$ cat config.mk
export PLATFORM = ihp-sg13g2
export DESIGN_NAME = rr_mux
export DESIGN_NICKNAME = d
export VERILOG_FILES = /design/src/rtl/mux_pkg.sv /design/src/rtl/rr_arbiter.sv /design/src/rtl/rr_mux.sv
export SDC_FILE = /design/constraint.sdc
export NUM_CORES = 1
export LEC_CHECK = 0
export BUFFER_PORTS_ARGS = -buffer_cell sg13g2_buf_2
export CAP_MARGIN = 15
export CORE_UTILIZATION = 25
export CTS_CLUSTER_DIAMETER = 120
export DETAILED_ROUTE_END_ITERATION = 6
export GPL_ROUTABILITY_DRIVEN = 1
export PLACE_DENSITY_LB_ADDON = 0.12
export SYNTH_ARGS = -nofsm -noshare
export SYNTH_HDL_FRONTEND = slang
export SYNTH_SLANG_ARGS = --single-unit
export TNS_END_PERCENT = 100
$ cat constraint.sdc
create_clock -name clk -period 1.38 [get_ports clk]
set_input_delay 0.138 -clock clk [delete_from_list [all_inputs] [get_ports clk]]
set_output_delay 0.138 -clock clk [all_outputs]
set_load 0.01 [all_outputs]
$ cat src/rtl/mux_pkg.sv
// Shared constants and helpers for the round-robin channel mux.
package mux_pkg;

   localparam logic MODE_FIXED = 1'b0;
   localparam logic MODE_RR    = 1'b1;

   // Index width for n channels; never narrower than one bit.
   function automatic int idx_w(input int n);
      return (n > 1) ? $clog2(n) : 1;
   endfunction

endpackage

$ cat src/rtl/rr_arbiter.sv
// Grant selection: fixed channel select or round-robin search from ptr.
module rr_arbiter
   import mux_pkg::*;
#(
   parameter int NCH = 4,
   parameter int IW  = idx_w(NCH)
) (
   input  logic [NCH-1:0] req,
   input  logic [IW-1:0]  ptr,
   input  logic           mode,
   input  logic [IW-1:0]  sel,
   output logic [NCH-1:0] grant,
   output logic [IW-1:0]  idx
);

   logic found;
   int   c;

   always_comb begin
      grant = '0;
      idx   = '0;
      found = 1'b0;
      c     = 0;
      if (mode == MODE_FIXED) begin
         // sel beyond the last channel grants nothing
         if (int'(sel) < NCH) begin
            if (req[sel]) begin
               grant[sel] = 1'b1;
               idx        = sel;
            end
         end
      end else begin
         for (int k = 0; k < NCH; k++) begin
            c = int'(ptr) + k;
            if (c >= NCH) c = c - NCH;
            if (!found && req[c]) begin
               found    = 1'b1;
               grant[c] = 1'b1;
               idx      = IW'(c);
            end
         end
      end
   end

endmodule

$ cat src/rtl/rr_mux.sv
// Registered N-channel mux with fixed or round-robin selection.
// Optional out_parity output when RR_MUX_PARITY_EN is defined.
module rr_mux
   import mux_pkg::*;
#(
   parameter int WIDTH = 32,
   parameter int NCH   = 4
) (
   input  logic                     clk,
   input  logic                     reset,
   input  logic [NCH-1:0]           in_valid,
   input  logic [NCH*WIDTH-1:0]     in_data,
   output logic [NCH-1:0]           in_ready,
   input  logic                     mode,
   input  logic [idx_w(NCH)-1:0]    sel,
   output logic                     out_valid,
   input  logic                     out_ready,
   output logic [WIDTH-1:0]         out_data,
   output logic [idx_w(NCH)-1:0]    out_ch
`ifdef RR_MUX_PARITY_EN
   ,
   output logic                     out_parity
`endif
);

   localparam int IW = idx_w(NCH);

   logic [NCH-1:0]   grant;
   logic [IW-1:0]    gidx;
   logic [IW-1:0]    ptr;
   logic             can_load;
   logic             accept;
   logic [WIDTH-1:0] data_next;

   rr_arbiter #(.NCH(NCH), .IW(IW)) u_arb (
      .req   (in_valid),
      .ptr   (ptr),
      .mode  (mode),
      .sel   (sel),
      .grant (grant),
      .idx   (gidx)
   );

   // Output register may take a word when empty or draining this cycle.
   assign can_load  = !reset && (!out_valid || out_ready);
   assign in_ready  = can_load ? grant : '0;
   assign accept    = |in_ready;
   assign data_next = in_data[int'(gidx)*WIDTH +: WIDTH];

   always_ff @(posedge clk) begin
      if (reset) begin
         out_valid <= 1'b0;
         out_data  <= '0;
         out_ch    <= '0;
         ptr       <= '0;
      end else if (accept) begin
         out_valid <= 1'b1;
         out_data  <= data_next;
         out_ch    <= gidx;
         ptr       <= (int'(gidx) == NCH - 1) ? '0 : IW'(int'(gidx) + 1);
      end else if (out_ready) begin
         out_valid <= 1'b0;
      end
   end

`ifdef RR_MUX_PARITY_EN
   always_ff @(posedge clk) begin
      if (reset) begin
         out_parity <= 1'b0;
      end else if (accept) begin
         out_parity <= ^data_next;
      end
   end
`endif

endmodule

* Word-level counts from Yosys, hierarchy flattened *
Index checks and enable logic that the tools add are counted.

storage, ports and cells
  memories = 0
  bits in writable memories = 0
  ROM bits = 0
  bits of input ports = 138
  output and inout bits = 39
  flip-flop bits (word level) = 37
  latch bits = 0

cells by class
  $lt $le $gt $ge = 14
  $add $sub $neg = 8
  shift-type cells = 1
  reductions and logical operators = 17
  equality and inequality tests = 1
  multiply operators = 0
  bitwise gates (word level) = 3
  mux-type cells = 57
  divide/modulo/power cells = 0

operators with widths
  cell                                                                                  count
  32-bit 2-to-1 mux                                                                     8
  32-bit by 1-bit greater-or-equal comparator with 1-bit output, second input constant  4
  32-bit by 4-bit less-than comparator with 1-bit output, second input constant         4
  128-bit by 8-bit variable part select with 32-bit output                              1
  32-bit by 4-bit greater-or-equal comparator with 1-bit output, second input constant  3
  32-bit by 4-bit subtractor with 32-bit output, second input constant                  3
  4-bit 2-to-1 mux                                                                      10
  1-bit 2-to-1 mux                                                                      22
  2-bit 2-to-1 mux                                                                      7
  4-bit bitwise OR                                                                      3
  1-bit binary-select mux with 2-bit select                                             5
  1-bit demux with 2-bit select                                                         5
  1-bit logical AND                                                                     9
  2-bit by 2-bit adder with 3-bit output, second input constant                         2
  1-bit zero test                                                                       5
  4-bit OR reduction                                                                    1
  2-bit by 3-bit subtractor with 4-bit output, second input constant                    1
  2-bit by 1-bit adder with 3-bit output, second input constant                         1
  2-bit by 3-bit greater-or-equal comparator with 1-bit output, second input constant   1
  2-bit by 3-bit less-than comparator with 1-bit output, second input constant          1
  2-bit by 1-bit adder with 2-bit output, second input constant                         1
  2-bit by 1-bit == test with 1-bit output, second input constant                       1
  2-bit by 1-bit greater-or-equal comparator with 1-bit output, second input constant   1
  2-bit nonzero test                                                                    1
  1-bit logical OR                                                                      1

* Logic depth before layout (Yosys ltp) *
Gate-level depths: netlist of run 1.

  depth in word-level cells = 23
  gate-level depth with buffers = 10

* Hierarchy *
From an unflattened synthesis of run 1, not the netlist that was laid out.

second synthesis, totals
  cell total of the unflattened synthesis = 269
  area total of the unflattened synthesis = 5160.2 um2

by module, submodules not included
  module      instances  cells each  area each (um2)
  rr_mux      1          209         4601.3
  rr_arbiter  1          60          558.8

* Worst setup path before layout of run 1 *
OpenSTA, ideal clock, no wires.

  kind = flip-flop to flip-flop
  start point = reg ptr[0]
  end point = reg out_data[0]
  data arrival time = 1.154 ns
  path buffers = 2
  setup time = 0.122 ns
  data required time = 1.258 ns
  stages on the path, launching flop included = 9
  setup slack = 0.104 ns
  path through = dfrbpq_1 -> nand2b_2 -> a221oi_1 -> nor3_2 -> nor3_2 -> nand2b_1 -> buf_8 -> buf_16 -> mux2_1

on the way
  cells in the longest elaborated chain, start to end = 22
  elaborated cells on any way between the ends = 82

ends and longest elaborated chain
  item                                                                                    RTL line          source
  start, declared                                                                         rr_mux.sv:30      logic [IW-1:0] ptr;
  start signal, assigned                                                                  rr_mux.sv:60      ptr <= (int'(gidx) == NCH - 1) ? '0 : IW'(int'(gidx) + 1);
  branches (longest 18 deep; another with 32-bit by 4-bit subtractor with 32-bit output)  --
  4-bit 2-to-1 mux (*)                                                                    rr_arbiter.sv:36  if (!found && req[c]) begin
  4-bit 2-to-1 mux (*)                                                                    rr_arbiter.sv:24  if (mode == MODE_FIXED) begin
  4-bit 2-to-1 mux (*)                                                                    rr_mux.sv:46      assign in_ready = can_load ? grant : '0;
  named net in_ready[0]                                                                   rr_mux.sv:13      output logic [NCH-1:0] in_ready,
  4-bit OR reduction (*)                                                                  rr_mux.sv:47      assign accept = |in_ready;
  end signal, assigned                                                                    rr_mux.sv:58      out_data <= data_next;
  end, declared                                                                           rr_mux.sv:18      output logic [WIDTH-1:0] out_data,

Mark *: on every way through the listed nets, which the timed path passes. The select of a mux whose other input is x is not followed.
A chain may end at the register's enable or synchronous reset.

* Worst setup path after layout of run 1 *
  start point = reg ptr[1]
  end point = reg out_data[13]

on the way
  cells in the longest elaborated chain, start to end = 22
  elaborated cells on any way between the ends = 82

ends and longest elaborated chain
  item
  branches (longest 22 deep; another with 32-bit by 4-bit subtractor with 32-bit output)

Several ways; the timed one is not identified. The select of a mux whose other input is x is not followed.

==> metrics.cfg, run 1 <==
[floorplanning]
core_area_sq_um = 19700
io_pins = 177
tapCellCount = 0
dieHeight_um = 177
start_util_pct = 25.4
rows = 37
die-width_um = 177
die-area_sq_um = 31200

[power]
power_density_nw_per_um2 = 485
peakVddDrop_mv = 5.86
finalPower_mw = 3.65
leakage_nw = 819

[synth]
ys_types = 33
ys_seq_area_share_pct = 36.2
yosysTopAreaCell = dfrbpq_1
ys_seq_elements = 37
yosysTopAreaCellShare_pct = 36.2
netlist_top_cells_area = dfrbpq_1 36%, mux4_1 24%, mux2_1 12%
synth.most_common_cell = dfrbpq_1
synthTopCellsByCount = 37 x dfrbpq_1, 36 x nor2b_1, 33 x mux2_1
yosysWarnings = 1
syn-cell-area_sq_um = 5010
avgSynthCellArea_sq_um = 22.4
synth_flop_cell = dfrbpq_1
syn_inst = 223

[routing]
firstDrtPassIters = 4
wl_um = 14400
vias = 2385
drtIter0Drc = 100
drc = 0
via_per_inst = 5.00
avgRoutedWirePerCell_um = 30.1
ant_nets = 0

[setup_path]
critPathKind = flip-flop to flip-flop
crit_required_ns = 1.43
end_kind = flip-flop
crit_arrival_ns = 1.39
path_max_fanout = 8
critPathLaunchType = flip-flop

[timing]
drv_fanout = 0
drv_slew = 0
layout_worst_path_cycle_share_pct = 97.2
skew_ns = 0.00257
worstMarginPinSlew_ns = 0.214
fin_crit_ns = 1.34
rsz0062_at_grt = true
hold_violations = 0
setup_slack_ns = 0.0386
slew_headroom_pct = 91.5
timing.hold.ws_ns = 0.224
max_freq_ghz = 0.745
finalSetupViolCount = 0

[layout]
syn_to_final_growth_pct = 50.1
drive_gt1_share_pct = 47.2
finish.utilization_pct = 38.1
finalNonFillerCells = 477
fin_nets = 614
diodes = 0

[place]
gp_congestion = 0.570
dp_hpwl_um = 12100
port_buffers = 176
place_ws_ns = -0.0912
place_inst = 457

[grt]
grt_use_metal2_pct = 16.1
grt_busiest_layer = Metal2
grt_antenna_before_repair = 0
grt_pass1_wl_um = 20600
grt_pass1_vias = 2757
gr-usage-metal3_pct = 9.27
gr-total-overflow = 0
grtUsageTotal_pct = 6.15
grt_max_degree = 9
use_metal4_pct = 0

[cts]
cts_tree = done
numCtsBuffers = 9
cts_max_path_buffers = 2
clock-root-buffer = buf_8
cts_htree_levels = 3
clock_latency_ns = 0.17
clk_pin_slew_ns = 0.03
holdBufCountCts = 0
cts_sinks = 37

[outcome]
status = finished, final reports clean

[job]
maxCapViolCount = 0

[worst_hold_path]
min_path_type = primary input to flip-flop

## path summary, 6_finish.rpt
path,from,end,slack (ns),cells past startpoint
setup / recovery,ptr[1],out_data[13],0.04,9
hold / removal,reset,out_ch[0],0.22,3
setup reg to reg,ptr[1],out_data[13],0.04,9
hold reg to reg,out_ch[1],out_ch[1],0.29,2
## where the power goes
part | internal (mW) | switching (mW) | total (mW)
registers | 1.66 | 0.0450 | 1.71
clock network | 0.485 | 0.315 | 0.800
logic | 0.743 | 0.395 | 1.14
total | 2.89 | 0.755 | 3.65
## sequential cells by signal, summed over array words and instances (netlist names)
signal	count
ptr	2
out_valid	1
out_data	32
out_ch	2
## layer usage
metal   wire (um)  part of all wire [%]
Metal5          0                     0
Metal4         60                  0.42
Metal3       5870                    41
Metal2       8430                    59
## worst max-delay path, cell delays in order, from the launching register on
cell and delay, ns:
dfrbpq_2 0.23, buf_2 0.11, nand2_1 0.06, a22oi_1 0.11, o21ai_1 0.14, nor3_2 0.11
nand2b_2 0.14, buf_8 0.10, buf_16 0.08, mux2_1 0.15
## layout make-up
type | instances | area [sq um]
fill | 1271 | 12200
multi-input combinational | 156 | 2720
timing repair buffer | 224 | 2410
sequential | 37 | 1820
tie | 37 | 269
clock buffer | 9 | 212
inverter | 11 | 65.3
clock inverter | 3 | 16.3
## kinds of logic (layout without fill, tap and decap cells)
family          after synthesis  count (layout)  synth area share (%)
other cells                   1              37                 0.145
flops                        37              37                  36.2
simple gates                 66              66                  12.8
buf+inv                      29             247                  9.39
mux                          65              65                  36.3
compound gates               25              25                  5.15
## cell usage in the layout, fill, tap and decap left out, types with 10 or more instances in the layout
cell and instances:
buf_2 182, mux2_1 33, buf_1 22, mux4_1 32, tiehi 37, buf_8 23, inv_1 13, dfrbpq_1 35
o21ai_1 10, nor2b_1 36
## repair_timing
item                       CTS  global route
gates resized for setup      8            17
setup endpoints to repair   31            33
setup buffers                5             4
pin swaps                    3             7
## per-stage QoR
stage	instance area, sq um	setup TNS, ns
after floorplan	5270	0
after global placement	7000	-1.23
after detailed placement	7000	-1.63
after CTS	7330	0
after global routing	7510	-1.04
final	7510	0
No activity file was read; power rests on OpenSTA's default activity.
==> run 2: changes to the inputs <==
- CORE_ASPECT_RATIO: default -> 0.5
- CTS_CLUSTER_DIAMETER: 120 -> 50
==> run 2 against run 1 <==
Effect of this change: die area is 1.9% higher; global-route usage is 0.50 points lower; final area is 1.6% higher; critical path depth is 1 lower; largest cell class unchanged; register-to-register slack hardly changed; highest routed layer unchanged.
==> metrics.cfg, run 2 (same netlist as run 1, synthesis figures left out) <==
[outcome]
status = finished, final reports clean  ; unchanged

[floorplanning]
core_area_sq_um = 19600  ; was 19,700 sq um
die-width_um = 235  ; was 177 um
die-area_sq_um = 31800  ; was 31,200 sq um
start_util_pct = 25.5  ; was 25.4%
dieHeight_um = 135  ; was 177 um
io_pins = 177  ; unchanged
rows = 26  ; was 37
tapCellCount = 0  ; unchanged

[setup_path]
slowest_delay_ns = 0.23  ; about the same
cp_top_family = multiplexers  ; was simple AND/OR/NAND/NOR gates
cpMaxStageDelayCell = mux4_1  ; was dfrbpq_2
path_max_fanout = 8  ; unchanged
critPathKind = flip-flop to flip-flop  ; unchanged
worstSetupStartpoint = ptr[0]  ; was ptr[1]
cp_num_cells = 8  ; was 9
r2r-end = out_data[0]  ; was out_data[13]
end_kind = flip-flop  ; unchanged
reg2reg_from = ptr[0]  ; was ptr[1]
r2r_slack_ns = 0.03  ; was 0.04 ns
crit_arrival_ns = 1.40  ; was 1.39 ns
crit_required_ns = 1.43  ; about the same
path_buf_inv = 2  ; was 3
critPathLaunchType = flip-flop  ; unchanged
reg2reg_depth = 8  ; was 9
critPathCapture = out_data[0]  ; was out_data[13]
crit_chain = nand2b_2 -> nand4_1 -> a21oi_1 -> a21o_2 -> buf_8 -> buf_16 -> mux4_1 -> mux2_1  ; was buf_2 -> nand2_1 -> a22oi_1 -> o21ai_1 -> nor3_2 -> nand2b_2 -> buf_8 -> buf_16 -> mux2_1

[grt]
grt_pass1_wl_um = 19900  ; was 20,600 um
grt_pass1_vias = 2721  ; was 2,757
grt_max_degree = 9  ; unchanged
grt_antenna_before_repair = 0  ; unchanged
gr-total-overflow = 0  ; unchanged
grtUsageTotal_pct = 5.65  ; was 6.15%

[timing]
drv_slew = 0  ; unchanged
worstMarginPinSlew_ns = 0.184  ; was 0.214 ns
fin_crit_ns = 1.35  ; was 1.34 ns
timing.hold.ws_ns = 0.200  ; was 0.224 ns
drv_fanout = 0  ; unchanged
layout_worst_path_cycle_share_pct = 97.5  ; was 97.2%
finalSetupViolCount = 0  ; unchanged
hold_violations = 0  ; unchanged
slew_headroom_pct = 92.7  ; was 91.5%
setup_slack_ns = 0.0347  ; was 0.0386 ns
skew_ns = 0.00401  ; was 0.00257 ns
max_freq_ghz = 0.743  ; was 0.745 GHz
rsz0062_at_grt = true  ; unchanged

[routing]
vias = 2421  ; was 2,385
ant_nets = 0  ; unchanged
drtIter0Drc = 120  ; was 100
drc = 0  ; unchanged
wl_um = 14000  ; was 14,400 um
via_per_inst = 4.97  ; was 5.00
firstDrtPassIters = 4  ; unchanged
avgRoutedWirePerCell_um = 28.7  ; was 30.1 um

[place]
gp_congestion = 0.520  ; was 0.570
dp_hpwl_um = 12000  ; was 12,100 um
place_ws_ns = -0.250  ; was -0.0912 ns
dpl_cell_area_sq_um = 7140  ; was 7000 sq um
place_inst = 466  ; was 457
port_buffers = 176  ; unchanged

[layout]
fillers = 1260  ; was 1,271
syn_to_final_growth_pct = 52.6  ; was 50.1%
fin_nets = 624  ; was 614
regMostFlops = out_data  ; unchanged
layout_commonest_cell = buf_2  ; unchanged
top_regs = out_data: 32 flops, out_ch: 2 flops, ptr: 2 flops  ; unchanged
final_area_sq_um = 7640  ; was 7510 sq um
drive_gt1_share_pct = 47.6  ; was 47.2%
largest_reg_flops = 32  ; unchanged
final_cell_mix = 186 x buf_2, 37 x tiehi, 35 x nor2b_1, 35 x dfrbpq_1, 33 x mux2_1  ; was 182 x buf_2, 37 x tiehi, 36 x nor2b_1, 35 x dfrbpq_1, 33 x mux2_1
diodes = 0  ; unchanged
finalNonFillerCells = 487  ; was 477
finish.utilization_pct = 38.9  ; was 38.1%

[power]
power_density_nw_per_um2 = 481  ; was 485 nW/um^2
peakVddDrop_mv = 5.23  ; was 5.86 mV
leakage_nw = 804  ; was 819 nW

[cts]
cts_max_path_buffers = 2  ; unchanged
cts_htree_levels = 3  ; unchanged
clock-root-buffer = buf_8  ; unchanged
clock_latency_ns = 0.17  ; about the same
cts_tree = done  ; unchanged
cts_sinks = 37  ; unchanged
numCtsBuffers = 9  ; unchanged
clk_pin_slew_ns = 0.03  ; about the same

[worst_hold_path]
min_path_type = primary input to flip-flop  ; unchanged

[job]
maxCapViolCount = 0  ; unchanged

run 2: cell types whose count changed in the layout (fill, tap and decap cells not counted), moves of 2 or more:
cell	delta
buf_1	+6
buf_2	+4
buf_8	-3
buf_16	+2
run 2: what timing repair did:
action | CTS | global route
pin swaps | 1 | 7
gates cloned | 0 | 0
hold buffers | 0 | 0
setup buffers | 5 | 5
gates resized for setup | 13 | 13
setup endpoints to repair | 37 | 35
run 2: worst min-delay path by stage:
stage / from / endpoint / slack (ns) / depth (start not counted)
2_1_floorplan: out_ch[1] / out_ch[1] / 0.29 / 2
3_3_place_gp: out_ch[1] / out_ch[1] / 0.28 / 2
3_5_place_dp: out_ch[1] / out_ch[1] / 0.29 / 2
4_1_cts: out_ready / out_valid / 0.19 / 3
5_1_grt: out_ready / out_valid / 0.19 / 3
6_report: out_ready / out_valid / 0.20 / 3
run 2: layout make-up:
| type | count | area (sq um) | share of cell area, % |
|---|---|---|---|
| clock buffers | 9 | 212 | 2.78 |
| clock inverters | 3 | 16.3 | 0.214 |
| inverters | 11 | 65.3 | 0.855 |
| multi-input cells | 156 | 2730 | 35.8 |
| flip-flops and latches | 37 | 1820 | 23.8 |
| tie cells | 37 | 269 | 3.52 |
| repair buffers | 234 | 2530 | 33.1 |
run 2: worst min-delay path, delay by kind of cell:
| family | cells | cell delay, ns |
|---|---|---|
| simple gates | 1 | 0.09 |
| compound gates | 1 | 0.06 |
| buf+inv | 1 | 0.05 |
run 2: power breakdown:
| group | internal (mW) | switching, mW |
|---|---|---|
| registers | 1.66 | 0.0470 |
| clock network | 0.485 | 0.314 |
| logic | 0.768 | 0.396 |
run 2: stage by stage:
stage | power (mW) | TNS [ns]
finish | 3.67 | 0
global route | 3.85 | -1.13
CTS | 3.68 | 0
detailed placement | 2.82 | -7.12
global placement | 2.83 | -0.971
floorplan | 2.40 | 0
run 2: per-layer routing:
metal   wire, um  up-vias  part of all wire (%)  global-route usage (%)
Metal1         -     1378                     -                       -
Metal2      8610     1031                    61                    15.1
Metal3      5320       12                    38                    8.34
Metal4        72        0                  0.51                       0
Metal5         0        -                     0                       0
==> run 3: changes to the inputs <==
- ABC_AREA: default -> 1
==> run 3 against run 2 <==
Effect of this change: the flow now finishes with violations (setup timing); via count rose by 82%; global-route usage rose by 0.76 points; count of clock-buffer cells in the layout did not move; first-iteration DRC count rose by 56%; synthesized cell count rose to 2.6 times the previous value; die area rose by 39%; fmax fell by 21%; register-to-register slack got worse by 0.35 ns.
==> metrics.cfg, run 3 <==
[cts]
cts_sinks = 37  ; unchanged
clock_latency_ns = 0.18  ; was 0.17 ns
cts_tree = done  ; unchanged
cts_htree_levels = 3  ; unchanged
numCtsBuffers = 9  ; unchanged
holdBufCountCts = 0  ; unchanged
cts_max_path_buffers = 2  ; unchanged
clk_pin_slew_ns = 0.03  ; about the same
clock-root-buffer = buf_8  ; unchanged

[layout]
finish.utilization_pct = 37.8  ; was 38.9%
fin_nets = 1065  ; was 624
drive_gt1_share_pct = 51.3  ; was 47.6%
largest_reg_flops = 32  ; unchanged
syn_to_final_growth_pct = 48.5  ; was 52.6%
layout_commonest_cell = buf_2  ; unchanged
top_regs = out_data: 32 flops, out_ch: 2 flops, ptr: 2 flops  ; unchanged
regMostFlops = out_data  ; unchanged
final_cell_mix = 200 x buf_2, 90 x nand2_2, 90 x buf_1, 83 x nand3_1, 72 x nor2_2  ; was 186 x buf_2, 37 x tiehi, 35 x nor2b_1, 35 x dfrbpq_1, 33 x mux2_1
finalNonFillerCells = 928  ; was 487
diodes = 0  ; unchanged

[place]
gp_congestion = 0.494  ; was 0.520
place_ws_ns = -0.359  ; was -0.250 ns
dp_hpwl_um = 18100  ; was 12,000 um
port_buffers = 176  ; unchanged
place_inst = 892  ; was 466

[timing]
layout_worst_path_cycle_share_pct = 123  ; was 97.5%
worstMarginPinSlew_ns = 0.278  ; was 0.184 ns
max_freq_ghz = 0.590  ; was 0.743 GHz
drv_slew = 0  ; unchanged
drv_fanout = 0  ; unchanged
rsz0062_at_grt = true  ; unchanged
hold_violations = 0  ; unchanged
slew_headroom_pct = 88.9  ; was 92.7%
setup_slack_ns = -0.316  ; was 0.0347 ns
finalSetupViolCount = 41  ; was 0
skew_ns = 0.00468  ; was 0.00401 ns
fin_crit_ns = 1.70  ; was 1.35 ns

[synth]
synthTopCellsByCount = 114 x nand2_1, 83 x nand3_1, 70 x nor2_2  ; was 37 x dfrbpq_1, 36 x nor2b_1, 33 x mux2_1
ys_seq_area_share_pct = 24.1  ; was 36.2%
avgSynthCellArea_sq_um = 12.9  ; was 22.4 sq um
yosysTopAreaCell = dfrbpq_1  ; unchanged
netlist_top_cells_area = dfrbpq_1 24%, nand2_1 11%, nand3b_1 11%  ; was dfrbpq_1 36%, mux4_1 24%, mux2_1 12%
synth.most_common_cell = nand2_1  ; was dfrbpq_1
syn-cell-area_sq_um = 7540  ; was 5010 sq um
yosysTopAreaCellShare_pct = 24.1  ; was 36.2%
syn_inst = 585  ; was 223
ys_seq_elements = 37  ; unchanged
yosysWarnings = 1  ; unchanged
ys_types = 24  ; was 33
synth_flop_cell = dfrbpq_1  ; unchanged

[setup_path]
critPathLaunchType = flip-flop  ; unchanged
end_kind = flip-flop  ; unchanged
critPathKind = flip-flop to flip-flop  ; unchanged
crit_arrival_ns = 1.76  ; was 1.40 ns
crit_required_ns = 1.44  ; was 1.43 ns
path_max_fanout = 7  ; was 8

[routing]
via_per_inst = 4.74  ; was 4.97
routedLengthmetal2_um = 13900  ; was 8610 um
routed-wl-metal3_um = 7860  ; was 5320 um
wl_um = 21800  ; was 14,000 um
metal4WireLength_um = 67  ; was 72 um
drtIter0Drc = 187  ; was 120
firstDrtPassIters = 4  ; unchanged
vias = 4401  ; was 2,421
drc = 0  ; unchanged
avgRoutedWirePerCell_um = 23.5  ; was 28.7 um
ant_nets = 0  ; unchanged

[power]
leakage_nw = 1220  ; was 804 nW
power_density_nw_per_um2 = 808  ; was 481 nW/um^2
peakVddDrop_mv = 22.4  ; was 5.23 mV
finalPower_mw = 9.04  ; was 3.67 mW

[grt]
grt_pass1_vias = 4776  ; was 2,721
grtUsageTotal_pct = 6.41  ; was 5.65%
grt_pass1_wl_um = 32400  ; was 19,900 um
grt_max_degree = 9  ; unchanged
gr-total-overflow = 0  ; unchanged
grt_antenna_before_repair = 0  ; unchanged

[job]
maxCapViolCount = 0  ; unchanged

[floorplanning]
die-area_sq_um = 44300  ; was 31,800 sq um
die-width_um = 281  ; was 235 um
dieHeight_um = 158  ; was 135 um
rows = 32  ; was 26
start_util_pct = 25.4  ; was 25.5%
tapCellCount = 0  ; unchanged
core_area_sq_um = 29600  ; was 19,600 sq um
io_pins = 177  ; unchanged

[outcome]
failed_checks = setup timing
status = finished with violations  ; was finished, final reports clean

[worst_hold_path]
min_path_type = primary input to flip-flop  ; unchanged

## run 3: logic make-up (layout without fill, tap and decap cells)
| kind of cell | Yosys count | count (layout) | synth area share (%) |
|---|---|---|---|
| AND/OR/NAND/NOR | 439 | 439 | 58.8 |
| buffers and inverters | 95 | 402 | 15.4 |
| flip-flops | 37 | 37 | 24.1 |
| AO/OA/AOI/OAI | 12 | 12 | 1.44 |
| other | 1 | 37 | 0.0963 |
| XOR/XNOR | 1 | 1 | 0.193 |
## run 3: layout make-up
type	instances	area, sq um
Sequential cell	37	1810
Tie cell	37	269
Timing Repair Buffer	337	3750
Multi-Input combinational cell	452	4820
Clock inverter	3	16.3
Clock buffer	9	212
Inverter	53	310
Fill cell	2052	18400
## run 3: power breakdown
part / internal, mW / switching (mW)
Sequential: 2.05 / 0.163
Combinational: 3.12 / 2.88
Clock: 0.486 / 0.339
## run 3: repair_timing
action	4_1_cts	5_1_grt
resized for setup	69	60
hold endpoints to repair	0	0
setup buffers	14	12
endpoints found under the setup margin	41	41
pin swaps	35	46
## run 3: worst paths after layout
kind | start | endpoint | slack, ns | depth (start not counted)
min reg2reg | out_ch[0] | out_ch[0] | 0.30 | 2
max | ptr[0] | out_data[10] | -0.32 | 20
min | reset | out_ch[0] | 0.11 | 2
max reg2reg | ptr[0] | out_data[10] | -0.32 | 20
## run 3: per-stage QoR
stage          instance area [sq um]  setup TNS (ns)  hold slack (ns)
4_1_cts                        10700          -11.73           0.0869
3_5_place_dp                    9950          -11.26            0.283
6_report                       11200          -11.25            0.109
2_1_floorplan                   7810           -2.70            0.191
3_3_place_gp                    9950          -10.24            0.285
5_1_grt                        11200          -17.81           0.0923
## run 3: worst max-delay path, cell delays in order, from the launching register on
cell	delay, ns
dfrbpq_2	0.21
buf_8	0.09
nand2_2	0.04
inv_2	0.03
nor2_2	0.06
nand2_2	0.06
nand2_2	0.07
nor2_2	0.06
nand2_2	0.04
nand2_1	0.05
o21ai_1	0.09
buf_2	0.10
nand2_2	0.06
buf_8	0.09
buf_8	0.08
buf_1	0.07
nand2b_1	0.04
nand3_1	0.12
nand2_1	0.09
nor2_2	0.05
nor2_2	0.05
## run 3: per-layer routing
layer | vias up | GRT usage, % | part of all wire, %
Metal5 | - | 0 | 0
Metal4 | 0 | 0 | 0.31
Metal3 | 20 | 9.24 | 36
Metal2 | 1860 | 17.3 | 64
Metal1 | 2521 | - | -
